File: src/rtl/pixel_frame_tx.sv
// Streams one IMG_WIDTH x IMG_HEIGHT frame from a 1-cycle-latency frame buffer over a valid/ready pixel port.
// Define PIXEL_TX_LINE_GAP_EN to insert LINE_GAP idle cycles after every line except the last.
module pixel_frame_tx #(
  parameter int IMG_WIDTH  = 220,
  parameter int IMG_HEIGHT = 220,
  parameter int DATA_W     = 8,
  parameter int LINE_GAP   = 4,
  localparam int AW = $clog2(IMG_WIDTH * IMG_HEIGHT)
) (
  input  logic              clk,
  input  logic              rst,
  input  logic              start,
  output logic              mem_rd,
  output logic [AW-1:0]     mem_addr,
  input  logic [DATA_W-1:0] mem_rdata,
  output logic              out_valid,
  input  logic              out_ready,
  output logic [DATA_W-1:0] out_data,
  output logic              out_sof,
  output logic              out_eol,
  output logic              out_eof,
  output logic              busy,
  output logic              done
);

  localparam int CW = (IMG_WIDTH  > 1) ? $clog2(IMG_WIDTH)  : 1;
  localparam int RW = (IMG_HEIGHT > 1) ? $clog2(IMG_HEIGHT) : 1;

  typedef enum logic [2:0] {
    ST_IDLE,
    ST_READ,
    ST_WAIT,
    ST_SEND,
`ifdef PIXEL_TX_LINE_GAP_EN
    ST_GAP,
`endif
    ST_DONE
  } state_e;

  // A line gap is a count of idle cycles, so a negative value is never meaningful.
  if (LINE_GAP < 0) begin : g_line_gap_invalid
  end

  state_e              state_q, state_d;
  logic [CW-1:0]       col_q, col_d;
  logic [RW-1:0]       row_q, row_d;
  logic [AW-1:0]       addr_q, addr_d;
  logic                out_valid_q, out_valid_d;
  logic [DATA_W-1:0]   out_data_q, out_data_d;
  logic                out_sof_q, out_sof_d;
  logic                out_eol_q, out_eol_d;
  logic                out_eof_q, out_eof_d;
  logic                busy_q, busy_d;

`ifdef PIXEL_TX_LINE_GAP_EN
  localparam int GW = (LINE_GAP > 1) ? $clog2(LINE_GAP) : 1;
  logic [GW-1:0]       gap_cnt_q, gap_cnt_d;
`endif

  logic col_last;
  logic row_last;

  assign col_last = (col_q == CW'(IMG_WIDTH - 1));
  assign row_last = (row_q == RW'(IMG_HEIGHT - 1));

  // NOTE: every variable gets a default before the case so no path leaves it unassigned (no latches).
  always_comb begin
    state_d     = state_q;
    col_d       = col_q;
    row_d       = row_q;
    addr_d      = addr_q;
    out_valid_d = out_valid_q;
    out_data_d  = out_data_q;
    out_sof_d   = out_sof_q;
    out_eol_d   = out_eol_q;
    out_eof_d   = out_eof_q;
    busy_d      = busy_q;
`ifdef PIXEL_TX_LINE_GAP_EN
    gap_cnt_d   = gap_cnt_q;
`endif

    case (state_q)
      ST_IDLE: begin
        if (start) begin
          col_d   = '0;
          row_d   = '0;
          addr_d  = '0;
          busy_d  = 1'b1;
          state_d = ST_READ;
        end
      end

      ST_READ: state_d = ST_WAIT;

      ST_WAIT: begin
        out_data_d  = mem_rdata;
        out_valid_d = 1'b1;
        out_sof_d   = (col_q == '0) && (row_q == '0);
        out_eol_d   = col_last;
        out_eof_d   = col_last && row_last;
        state_d     = ST_SEND;
      end

      ST_SEND: begin
        if (out_valid_q && out_ready) begin
          out_valid_d = 1'b0;
          out_sof_d   = 1'b0;
          out_eol_d   = 1'b0;
          out_eof_d   = 1'b0;
          if (out_eof_q) begin
            busy_d  = 1'b0;
            state_d = ST_DONE;
          end else begin
            // The last pixel never advances, so counters and address cannot wrap.
            addr_d = addr_q + 1'b1;
            if (col_last) begin
              col_d = '0;
              row_d = row_q + 1'b1;
            end else begin
              col_d = col_q + 1'b1;
            end
`ifdef PIXEL_TX_LINE_GAP_EN
            if (out_eol_q && (LINE_GAP > 0)) begin
              gap_cnt_d = '0;
              state_d   = ST_GAP;
            end else begin
              state_d = ST_READ;
            end
`else
            state_d = ST_READ;
`endif
          end
        end
      end

`ifdef PIXEL_TX_LINE_GAP_EN
      ST_GAP: begin
        if (gap_cnt_q == GW'(LINE_GAP - 1)) begin
          state_d = ST_READ;
        end else begin
          gap_cnt_d = gap_cnt_q + 1'b1;
        end
      end
`endif

      ST_DONE: state_d = ST_IDLE;

      default: state_d = ST_IDLE;
    endcase
  end

  // NOTE: state updates use non-blocking assignments so all flops sample the same pre-edge values.
  always_ff @(posedge clk or posedge rst) begin
    if (rst) begin
      state_q     <= ST_IDLE;
      col_q       <= '0;
      row_q       <= '0;
      addr_q      <= '0;
      out_valid_q <= 1'b0;
      out_data_q  <= '0;
      out_sof_q   <= 1'b0;
      out_eol_q   <= 1'b0;
      out_eof_q   <= 1'b0;
      busy_q      <= 1'b0;
`ifdef PIXEL_TX_LINE_GAP_EN
      gap_cnt_q   <= '0;
`endif
    end else begin
      state_q     <= state_d;
      col_q       <= col_d;
      row_q       <= row_d;
      addr_q      <= addr_d;
      out_valid_q <= out_valid_d;
      out_data_q  <= out_data_d;
      out_sof_q   <= out_sof_d;
      out_eol_q   <= out_eol_d;
      out_eof_q   <= out_eof_d;
      busy_q      <= busy_d;
`ifdef PIXEL_TX_LINE_GAP_EN
      gap_cnt_q   <= gap_cnt_d;
`endif
    end
  end

  assign mem_rd    = (state_q == ST_READ);
  assign mem_addr  = addr_q;
  assign done      = (state_q == ST_DONE);
  assign out_valid = out_valid_q;
  assign out_data  = out_data_q;
  assign out_sof   = out_sof_q;
  assign out_eol   = out_eol_q;
  assign out_eof   = out_eof_q;
  assign busy      = busy_q;

endmodule
File: config.mk
export PLATFORM = ihp-sg13g2
export DESIGN_NAME = pixel_frame_tx
export DESIGN_NICKNAME = d
export VERILOG_FILES = /design/src/rtl/pixel_frame_tx.sv
export SDC_FILE = /design/constraint.sdc
export NUM_CORES = 1
export LEC_CHECK = 0
export ABC_AREA = 1
export BUFFER_PORTS_ARGS = -buffer_cell sg13g2_buf_2
export CAP_MARGIN = 20
export CORE_ASPECT_RATIO = 1.75
export CORE_MARGIN = 17
export CORE_UTILIZATION = 40
export CTS_CLUSTER_SIZE = 6
export DETAILED_ROUTE_END_ITERATION = 8
export GPL_ROUTABILITY_DRIVEN = 0
export GPL_TIMING_DRIVEN = 0
export PLACE_DENSITY_LB_ADDON = 0.2
export SLEW_MARGIN = 20
export SYNTH_ARGS = -nofsm -noshare
export SYNTH_HDL_FRONTEND = slang
export SYNTH_SLANG_ARGS = --single-unit
File: constraint.sdc
create_clock -name clk -period 1.8 [get_ports clk]
set_input_delay 0.27 -clock clk [delete_from_list [all_inputs] [get_ports clk]]
set_output_delay 0.27 -clock clk [all_outputs]
set_load 0.005 [all_outputs]
; Word-level counts from Yosys, hierarchy flattened
; Index checks and enable logic that the tools add are counted.
[classes]
reduce_logical = 13
n_mux = 26
n_addsub = 3
n_eq_ne = 11
[ops]
columns = cell, count
row1 = 8-bit two-way mux, 7
row2 = 16-bit two-way mux, 3
row3 = 16-bit one-hot mux with 2 select lines, 1
row4 = 8-bit one-hot mux with 2 select lines, 2
row5 = 16-bit by 1-bit adder with 16-bit output (second input constant), 1
row6 = 8-bit by 1-bit adder with 8-bit output (second input constant), 2
row7 = 8-bit == test (second input constant), 2
row8 = 8-bit zero test, 2
row9 = 3-bit one-hot mux with 4 select lines, 1
row10 = 2-bit != test (second input constant), 5
row11 = 1-bit one-hot mux with 2 select lines, 5
row12 = 3-bit two-way mux, 3
row13 = 4-bit AND reduction, 2
row14 = 3-bit by 2-bit == test with 1-bit output (second input constant), 2
row15 = 5-bit AND reduction, 1
row16 = 1-bit two-way mux, 4
row17 = 2-bit AND reduction, 2
row18 = 2-bit nonzero test, 2
row19 = 3-bit by 1-bit == test with 1-bit output (second input constant), 1
row20 = 3-bit == test (second input constant), 1
row21 = 1-bit logical AND, 3
row22 = 3-bit zero test, 1
[word_totals]
input_bits = 12
wordCells = 63
out_inout_bits = 31
regBits = 48

; Logic depth before layout (Yosys ltp)
; Gate-level depths: netlist of run 1.
[logic_depth]
depth_word = 5
mapped_depth = 12
ltp_nobuf = 11

; Worst setup path before layout of run 1
; No wires, ideal clock.
[synth_path]
path_kind = reg-to-reg
startpoint = register state_q[2]
endpoint = register row_q[3]
stages_incl_launch_ff = 13
arrival_time_ps = 1103
path_slack_ps = 570
setup_ps = 127
synth_period_minus_slack_ps = 1230
cell_sequence = dfrbpq_1 inv_4 nand3_1 buf_8 inv_8 nand2_2 nand2_2 nor2_1 nand2_2 nor2_2 buf_8 nand3_1 o21ai_1
[synth_between]
elab_chain_len = 3
[synth_lines]
columns = element, line_no
row1 = start: declaration, 44  ; state_e state_q, state_d;
row2 = start signal: assignment, 169  ; state_q <= state_d;
row3 = 3-bit by 2-bit == test with 1-bit output or 3-bit zero test (tied branches), 82  ; case (state_q)
row4 = 2-bit != test (no source line) or 2-bit nonzero test (tied branches), n/a
row5 = 5-bit AND reduction (no source line), n/a
row6 = end signal: assignment, 171  ; row_q <= row_d;
row7 = end: declaration, 46  ; logic [RW-1:0] row_q, row_d;
; Several ways; a longest one is shown, not always the timed one.
; A chain may end at the register's enable or synchronous reset.

; Final worst setup path of run 1
; Ends and elaborated chain as after synthesis.

==> results of run 1 <==
## through the flow
step                      hold slack [ns]  power (W)  cell area (um^2)  instances
after floorplan                     0.275    0.00251              4310        271
after global placement              0.290    0.00283              4700        313
after detailed placement            0.291    0.00289              4780        325
after CTS                           0.220    0.00331              4920        335
after global routing                0.203    0.00352              4970        341
final                               0.225    0.00333              4970        341
## how the worst max path moves through the flow
| stage | start | to | slack, ns | depth (start not counted) |
|---|---|---|---|---|
| detailed placement | state_q[2] | row_q[3] | -0.15 | 14 |
| global route | state_q[2] | row_q[3] | 0.02 | 14 |
| floorplan | rst | busy | 0.48 | 1 |
| global placement | rst | row_q[4] | 0.06 | 2 |
| CTS | state_q[2] | mem_addr[1] | 0.008 | 12 |
| finish | state_q[2] | row_q[3] | 0.13 | 14 |
## sequential cells by signal (all words and copies together) (netlist names)
register / cells
mem_addr: 16
col_q: 8
out_data: 8
row_q: 8
state_q: 3
busy: 1
out_eof: 1
out_eol: 1
out_sof: 1
out_valid: 1
## layout make-up
cell class,count,share of cell area [%]
Sequential cell,48,47.4
Multi-Input combinational cell,182,33.8
Timing Repair Buffer,61,10.5
Inverter,37,4.42
Clock buffer,9,2.63
Buffer,4,1.28
## cells in the mapped netlist, drive strengths merged
master / count / area share (%)
nand2b: 6 / 1.4
nor4: 4 / 1.0
nor2b: 6 / 1.3
a21oi: 16 / 3.4
nor3: 22 / 5.0
a22oi: 1 / 0.25
nand2: 36 / 6.3
o21ai: 19 / 4.0
nand4: 2 / 0.50
buf: 4 / 1.5
mux2: 8 / 3.4
and3: 4 / 1.2
dfrbpq: 48 / 55
inv: 37 / 5.1
or2: 1 / 0.21
nand3b: 2 / 0.59
nand3: 19 / 4.0
xnor2: 2 / 0.67
nor2: 34 / 5.9
## cells by family (layout without fill, tap and decap cells)
logic type,after synthesis,after routing,share of synthesized area (%)
AND/OR/NAND/NOR,136,136,27.3
XOR/XNOR,2,2,0.673
flip-flops,48,48,54.5
buffers and inverters,41,111,6.56
AO/OA/AOI/OAI,36,36,7.61
multiplexers,8,8,3.36
## worst max-delay path, delay by kind of cell, from the launching register on
family                 cells  cell delay (ns)
AND/OR/NAND/NOR            7             0.66
AO/OA/AOI/OAI              1             0.05
buffers and inverters      6             0.60
flip-flops                 1             0.24
## metal layers
layer	vias up	routed length (um)	global-route usage, %
Metal5	-	0	0
Metal4	0	97	0
Metal3	23	3110	8.10
Metal2	901	5000	17.7
Metal1	1076	-	-
## power by group
part | switching (W) | internal (W) | total [W]
clock | 0.000230 | 0.000184 | 0.000415
sequential | 0.000108 | 0.00176 | 0.00187
combinational | 0.000589 | 0.000455 | 0.00104
## timing repair
item / CTS / global route
pin swaps: 1 / 2
gates resized for setup: 1 / 0
setup buffers: 1 / 6
setup endpoints to repair: 12 / 17
hold buffers: 0 / 0
## placed cells by master, fill, tap and decap left out, drive strengths merged
cell type | netlist | layout
a21oi | 16 | 16
a22oi | 1 | 1
and3 | 4 | 4
buf | 4 | 74
dfrbpq | 48 | 48
inv | 37 | 37
mux2 | 8 | 8
nand2 | 36 | 36
nand2b | 6 | 6
nand3 | 19 | 19
nand3b | 2 | 2
nand4 | 2 | 2
nor2 | 34 | 34
nor2b | 6 | 6
nor3 | 22 | 22
nor4 | 4 | 4
o21ai | 19 | 19
or2 | 1 | 1
xnor2 | 2 | 2
==> results.md, run 1 <==
- Status: finished, final reports clean
- Static Leak: roughly 350 nW
- Pwr per Cell Area: 670 nW/um^2
- Worst EP arrival: ~1.8 ns
- DIE HEIGHT: 171 um
- Multi-input gate area: 1680 um^2
- Syn Area/Cell: 15.9 um^2
- Width of the die: around 110 um
- Root Driver: buf_4
- Worst reg2reg path depth: 14
- Global-route wire length before repair: 12.8 mm
- PortBufs: 42
- CP required: 1.91 ns
- Cells along the critical path: inv_4 -> nand3_1 -> buf_8 -> buf_2 -> inv_8 -> nand2_2 -> nand2_2 -> nor2_1 -> nand2_2 -> nor2_2 -> buf_8 -> buf_1 -> nand3_1 -> o21ai_1
- CTS tree: built
- Max-fanout violation count: 0
- Crit start category: flop
- Worst R2R Setup Slack: approximately 0.13 ns
- Achievable Freq: ~600 MHz
- Worst Hold Class: primary input to flop
- Final setup margin: 0.134 ns
- Pin count of the biggest net entering global routing: 9
- Sink Count: 48
- Top Ports: 43
- Vias per std cell: 5.87
- Seq. cell area: 2350 um^2
- Fill cells: 634
- Max-Cap Viols: 0
- Reg2Reg Capture Point: row_q[3]
- Tap cell count: 0
- GRT overflow: 0
- Initial core utilization: approximately two fifths
- Clock Path Buffers: 2
- ANT cells: 0
- Clock Skew: 0.00416 ns
- Pin slew with the least headroom to its limit: 0.316 ns
- Critical Path Sink Type: flop
- Setup TNS: 0 ns
- Vias: 2000
- DR iter-0 viols: 106
- Worst-skew pair later-pin latency: 0.24 ns
- Share of cells above drive strength 1: a little under a fifth
- Worst VDD drop: just over 5 mV
- Area added between synthesis and finish: 15.1%
- Final HPWL DP: 6.32 mm
- Slowest-stage cell, CP: dfrbpq_1
- Post-Syn Nets: about 280
- Final core utilization: around half
- Drt wl/cell: 24.0 um
- Final period utilization: between 90% and 100%
- Gr usage total: roughly 6%
- Max FO, Critical Path: 8
- Inserted Clock Buffers: 9
- WS Path Type: flop to flop
- Most frequent CP cell: nand2_2
- DRC Markers: 0
- Post-DRT Antenna Nets: 0
- Antenna violations before repair: 0
- Drt total wl: 8.20 mm
- Synthesized area: between 4000 and 5000 um^2
- Syn Inst Count: 271
- Post-synth cell types: 27
- DR pass1 iterations: 4
- Hold Crit Endpoint: out_data[5]
- YS warnings: 1
- Final setup violation count: 0
- Post-synthesis sequential area ratio: 54.5%
- Setup WS pre-CTS: -0.152 ns
- Min Clock Period, post-route: roughly 1.7 ns
- Worst-path clk slew: 0.05 ns
- Reg2reg start: state_q[2]
- WHS Path Cells: 2
- Vias in the first global route: 1961
- Final Net Count: between 300 and 400
- RSZ-0062 raised after global routing: false
- DIE AREA: 19300 um^2
- Final Hold Fails: 0
- Seq cells post-synth: 48
- Row count: 35
- Core area: between 10000 and 15000 um^2
- Max stage delay on crit path: around 0.24 ns
- Max-slew headroom: between 80 and 90%
- CTS H-tree lvls: 3
- Final Max Tran Viols: 0
- Worst hold start: mem_rdata[5]
No activity file was read; power rests on OpenSTA's default activity.
==> run 2, diff against run 1 <==
--- a/config.mk
+++ b/config.mk
@@ -6,13 +6,13 @@
 export NUM_CORES = 1
 export LEC_CHECK = 0
 export ABC_AREA = 1
-export BUFFER_PORTS_ARGS = -buffer_cell sg13g2_buf_2
 export CAP_MARGIN = 20
 export CORE_ASPECT_RATIO = 1.75
 export CORE_MARGIN = 17
 export CORE_UTILIZATION = 40
 export CTS_CLUSTER_SIZE = 6
 export DETAILED_ROUTE_END_ITERATION = 8
+export DONT_BUFFER_PORTS = 1
 export GPL_ROUTABILITY_DRIVEN = 0
 export GPL_TIMING_DRIVEN = 0
 export PLACE_DENSITY_LB_ADDON = 0.2
==> run 2 against run 1 <==
Effect of this change:
- first-iteration DRC count is 7.5% lower
- combinational power shrank 13%
- largest power group unchanged
- global-route usage fell by 0.18 points
==> results.md, run 2 (synthesis results as in run 1) <==
- Max-slew headroom: 86.9% (-0.47 points)
- Final Max Tran Viols: 0 (unchanged)
- Vias in the first global route: 1849 (-5.7%)
- Hold Crit Endpoint: out_data[4]
- Share of cells above drive strength 1: 7.74% (-11 points)
- Static Leak: 376 nW (+7.6%)
- Drt total wl: 7.86 mm (-4.1%)
- Reg2reg start: state_q[2]
- DR pass1 iterations: 5 (+1)
- Area added between synthesis and finish: 5.93%
- Reg2Reg Capture Point: row_q[3]
- Worst R2R Setup Slack: 0.13 ns (about the same)
- Core area: 10300 um^2 (unchanged)
- Row count: 35 (unchanged)
- Final period utilization: 93.0% (+0.49 points)
- DRC Markers: 0 (unchanged)
- CP required: 1.90 ns (about the same)
- Min Clock Period, post-route: 1.67 ns (+0.00878 ns)
- Final core utilization: 44.4% (-3.8 points)
- Pwr per Cell Area: 700 nW/um^2 (+4.5%)
- Flip-flop count of the largest register after layout: 16 (unchanged)
- Final Hold Fails: 0 (unchanged)
- Pin slew with the least headroom to its limit: 0.328 ns (+0.0119 ns)
- DIE HEIGHT: 171 um (unchanged)
- Worst EP arrival: 1.78 ns (about the same)
- Status: finished, final reports clean
- Setup TNS: 0 ns (unchanged)
- Worst-skew pair later-pin latency: 0.23 ns (about the same)
- Max FO, Critical Path: 8 (unchanged)
- Final setup violation count: 0 (unchanged)
- Worst VDD drop: 4.50 mV (-11%)
- Worst reg2reg path depth: 14 (unchanged)
- Worst hold start: mem_rdata[4]
- Cell Area, Placed: 4390 um^2 (-8.1%)
- ANT cells: 0 (unchanged)
- Worst Hold Class: primary input to flop
- Tap cell count: 0 (unchanged)
- Width of the die: 113 um (unchanged)
- DRT Metal2 WL: 4.72 mm (-5.4%)
- Drt wl/cell: 26.5 um (+10%)
- Critical Path Sink Type: flop
- Final Net Count: 311 (-12%)
- CTS tree: built
- Vias: 1845 (-7.8%)
- Most frequent cells in the layout: dfrbpq_1 (48), inv_1 (35), nand2_1 (33)
- Metal4 WL post-DR: 119 um (+23%)
- Root Driver: buf_4
- Cell area after layout: 4570 um^2 (-8.0%)
- PortBufs: 0 (-100%)
- Post-DRT Antenna Nets: 0 (unchanged)
- Final setup margin: 0.125 ns (-0.00878 ns)
- Achievable Freq: 597 MHz (-0.52%)
- Pin count of the biggest net entering global routing: 9 (unchanged)
- Worst-path clk slew: 0.04 ns (about the same)
- WHS Path Cells: 1 (-1)
- Inserted Clock Buffers: 9 (unchanged)
- Top Ports: 43 (unchanged)
- Initial core utilization: 41.9% (unchanged)
- DIE AREA: 19300 um^2 (unchanged)
- Commonest non-fill, non-tap cell in the layout: dfrbpq_1
- Vias per std cell: 6.21 (+5.9%)
- Detail Route Metal3 WL: 3.02 mm (-2.8%)
- Gr usage total: 6.00% (-0.18 points)
- Crit start category: flop
- Final HPWL DP: 6.09 mm (-3.6%)
- Sink Count: 48 (unchanged)
- Max-fanout violation count: 0 (unchanged)
- WS Path Type: flop to flop
- DR iter-0 viols: 98 (-7.5%)
- CTS H-tree lvls: 3 (unchanged)
- Clock Skew: 0.00386 ns (-0.000293 ns)
- GRT overflow: 0 (unchanged)
- Antenna violations before repair: 0 (unchanged)
- Global-route wire length before repair: 12.5 mm (-2.6%)
- Setup WS pre-CTS: -0.160 ns (-0.00820 ns)
- Max-Cap Viols: 0 (unchanged)
- Clock Path Buffers: 2 (unchanged)
[run 2: changes by cell type in the layout (fill, tap and decap cells not counted), sizes merged]
cell,previous run,this run
buf,74,30
[run 2: area by class of cell]
type | count | area, um^2
Multi-Input combinational cell | 182 | 1680
Buffer | 4 | 63.5
Sequential cell | 48 | 2350
Fill cell | 619 | 5720
Timing Repair Buffer | 17 | 125
Inverter | 37 | 220
Clock buffer | 9 | 131
[run 2: where the power goes]
group / total (W) / internal, W / switching (W)
logic: 0.000902 / 0.000367 / 0.000535
clock network: 0.000407 / 0.000184 / 0.000222
registers: 0.00189 / 0.00176 / 0.000131
total: 0.00320 / 0.00231 / 0.000888
[run 2: per-layer routing]
metal | up-vias | global-route usage (%) | share of wire [%]
Metal1 | 989 | - | -
Metal5 | - | 0 | 0
Metal3 | 29 | 8.43 | 38
Metal4 | 0 | 0 | 1.5
Metal2 | 827 | 16.5 | 60
[run 2: worst max-delay path, cell delays in order, from the launching register on]
cell and delay (ns):
dfrbpq_1 0.23, inv_4 0.04, nand3_1 0.06, buf_8 0.09
buf_2 0.14, inv_8 0.06, nand2_2 0.06, nand2_2 0.10
nor2_1 0.12, nand2_2 0.11, nor2_2 0.11, buf_8 0.10
buf_1 0.17, nand3_1 0.11, o21ai_1 0.05
[run 2: repair_timing]
item,CTS,global route
endpoints found under the setup margin,11,15
pin swaps,1,2
resized for setup,1,0
hold buffers,0,0
hold endpoints to repair,0,0
setup buffers,1,5
[run 2: worst max path at each step]
stage	startpoint	to	slack (ns)	cells after the start
floorplan	rst	busy	0.48	1
global placement	rst	col_q[3]	0.12	1
detailed placement	state_q[2]	row_q[3]	-0.16	14
CTS	state_q[2]	row_q[3]	0.03	14
global route	state_q[2]	row_q[3]	-0.007	14
finish	state_q[2]	row_q[3]	0.13	14
[run 2: per-stage QoR]
stage | instances | total power (W) | hold slack [ns]
after global routing | 297 | 0.00340 | 0.131
final | 297 | 0.00320 | 0.164
after global placement | 271 | 0.00275 | 0.289
after CTS | 292 | 0.00320 | 0.153
after floorplan | 271 | 0.00251 | 0.275
after detailed placement | 282 | 0.00278 | 0.289
==> run 3, diff against run 2 <==
--- a/config.mk
+++ b/config.mk
@@ -9,13 +9,14 @@
 export CAP_MARGIN = 20
 export CORE_ASPECT_RATIO = 1.75
 export CORE_MARGIN = 17
-export CORE_UTILIZATION = 40
+export CORE_UTILIZATION = 50
 export CTS_CLUSTER_SIZE = 6
 export DETAILED_ROUTE_END_ITERATION = 8
 export DONT_BUFFER_PORTS = 1
 export GPL_ROUTABILITY_DRIVEN = 0
 export GPL_TIMING_DRIVEN = 0
 export PLACE_DENSITY_LB_ADDON = 0.2
+export RECOVER_POWER = 100
 export SLEW_MARGIN = 20
 export SYNTH_ARGS = -nofsm -noshare
 export SYNTH_HDL_FRONTEND = slang
==> run 3 against run 2 <==
Effect of this change:
- via count up 4.5%
- cell area is 0.48% higher
- sequential share of layout area shrank 0.24 points
- clock power about the same
- critical path type unchanged
- largest power group unchanged
- highest routed layer unchanged
==> results.md, run 3 (synthesis results as in run 1) <==
- WS Path Type: flop to flop
- Pin slew with the least headroom to its limit: 0.368 ns (+0.0400 ns)
- Final setup margin: 0.192 ns (+0.0666 ns)
- Drt total wl: 7.81 mm (-0.61%)
- Initial core utilization: 51.2% (+9.3 points)
- DR iter-0 viols: 149 (+52%)
- Vias: 1928 (+4.5%)
- Vias in the first global route: 1815 (-1.8%)
- GRT overflow: 0 (unchanged)
- Share of cells above drive strength 1: 8.00% (+0.26 points)
- Clock Skew: 0.00342 ns (-0.000446 ns)
- Global-route wire length before repair: 12.6 mm (+0.81%)
- Crit. Startpoint: state_q[2]
- WHS Path Cells: 1 (unchanged)
- CTS H-tree lvls: 3 (unchanged)
- Critical Path Sink Type: flop
- Pwr per Cell Area: 705 nW/um^2 (+0.67%)
- DRC Markers: 0 (unchanged)
- RSZ-0062 raised after global routing: false
- Reg2Reg Capture Point: col_q[5]
- Reg2reg start: state_q[2]
- Drt wl/cell: 26.0 um (-1.6%)
- Status: finished, final reports clean
- Final setup violation count: 0 (unchanged)
- Commonest non-fill, non-tap cell in the layout: dfrbpq_1
- Vias per std cell: 6.43 (+3.5%)
- Max-slew headroom: 85.3% (-1.6 points)
- Worst-skew pair later-pin latency: 0.23 ns (about the same)
- Top Ports: 43 (unchanged)
- Max-Cap Viols: 0 (unchanged)
- Post-DRT Antenna Nets: 0 (unchanged)
- DIE HEIGHT: 157 um (-8.5%)
- Final HPWL DP: 6.02 mm (-1.3%)
- Achievable Freq: 622 MHz (+4.1%)
- ANT cells: 0 (unchanged)
- PortBufs: 0 (unchanged)
- Min Clock Period, post-route: 1.61 ns (-0.0666 ns)
- Cell area after layout: 4590 um^2 (+0.48%)
- CTS tree: built
- Worst-path clk slew: 0.04 ns (about the same)
- Root Driver: buf_4
- Max FO, Critical Path: 8 (unchanged)
- Static Leak: 256 nW (-32%)
- Cell Area, Placed: 4390 um^2 (unchanged)
- Fill cells: 479 (-23%)
- Pin count of the biggest net entering global routing: 9 (unchanged)
- Crit path capture: col_q[5]
- Inserted Clock Buffers: 9 (unchanged)
- Width of the die: 104 um (-7.4%)
- Crit start category: flop
- Post-cts hold buffer count: 0 (unchanged)
- CP required: 1.89 ns (about the same)
- Setup TNS: 0 ns (unchanged)
- Setup WS pre-CTS: -0.173 ns (-0.0129 ns)
- Final Net Count: 314 (+0.96%)
- Antenna violations before repair: 0 (unchanged)
- Worst EP arrival: 1.70 ns (-0.08 ns)
- Worst Hold Class: primary input to flop
- Worst VDD drop: 18.0 mV (+300%)
- Final period utilization: 89.3% (-3.7 points)
- Area added between synthesis and finish: 6.43%
- Final Max Tran Viols: 0 (unchanged)
- Worst R2R Setup Slack: 0.19 ns (+0.07 ns)
- DR pass1 iterations: 4 (-1)
- Final Hold Fails: 0 (unchanged)
- Flip-flop count of the largest register after layout: 16 (unchanged)
- Core area: 8420 um^2 (-18%)
- DIE AREA: 16400 um^2 (-15%)
- Gr usage total: 7.26% (+1.3 points)
- Tap cell count: 0 (unchanged)
- Sink Count: 48 (unchanged)
- Row count: 32 (-8.6%)
- Max-fanout violation count: 0 (unchanged)
- Clock Path Buffers: 2 (unchanged)
- Worst reg2reg path depth: 13 (-1)
- Most frequent cells in the layout: dfrbpq_1 (48), inv_1 (35), nand2_1 (33)
[run 3: changes by cell type in the layout (fill, tap and decap cells not counted)]
cell and delta:
buf_1 +2, buf_2 +1, nand2b_1 +1, nand2b_2 -1
nor2_1 -1, nor2_2 +1
[run 3: final cells by class]
class                   count  area (um^2)  share of cell area (%)
plain buffers               4         61.7                    1.34
repair buffers             20          151                    3.28
multi-input cells         182         1680                    36.5
clock buffers               9          131                    2.84
flip-flops and latches     48         2350                    51.2
inverters                  37          220                    4.78
[run 3: how the worst min path moves through the flow]
stage / startpoint / end / slack, ns
after detailed placement: col_q[1] / col_q[1] / 0.29
after floorplan: col_q[1] / col_q[1] / 0.28
after global placement: col_q[1] / col_q[1] / 0.29
final: mem_rdata[2] / out_data[2] / 0.17
after global routing: mem_rdata[2] / out_data[2] / 0.13
after CTS: mem_rdata[2] / out_data[2] / 0.15
[run 3: metrics by stage]
| stage | util (%) | power [W] | hold slack (ns) | std cells |
|---|---|---|---|---|
| detailed placement | 52.2 | 0.00278 | 0.290 | 282 |
| global placement | 51.2 | 0.00273 | 0.290 | 271 |
| CTS | 53.9 | 0.00320 | 0.153 | 292 |
| finish | 54.5 | 0.00324 | 0.167 | 300 |
| floorplan | - | 0.00251 | 0.275 | 271 |
| global route | 54.5 | 0.00343 | 0.131 | 300 |
[run 3: worst max-delay path, cell delays in order (launching register included)]
cell	delay (ns)
dfrbpq_1	0.23
inv_4	0.04
nand3_1	0.06
buf_8	0.09
buf_2	0.15
inv_8	0.06
nand2_2	0.06
nand2_2	0.10
nor3_2	0.15
buf_1	0.12
nand2b_1	0.14
nor2_1	0.13
nor2_1	0.06
nor3_1	0.09
[run 3: layer usage]
layer / wire length [um] / track usage (%) / vias up
Metal1: - / - / 998
Metal2: 4550 / 21.4 / 884
Metal3: 2990 / 9.15 / 46
Metal4: 270 / 0.181 / 0
Metal5: 0 / 0 / -
[run 3: repair_timing]
item,in CTS,in global routing
endpoints found under the setup margin,10,17
pin swaps,1,2
setup buffers,1,8
gates cloned,0,0
gates resized for setup,1,3
[run 3: report_power, final]
group	internal, W	switching (W)
Sequential	0.00176	0.000134
Clock	0.000184	0.000224
Combinational	0.000386	0.000548
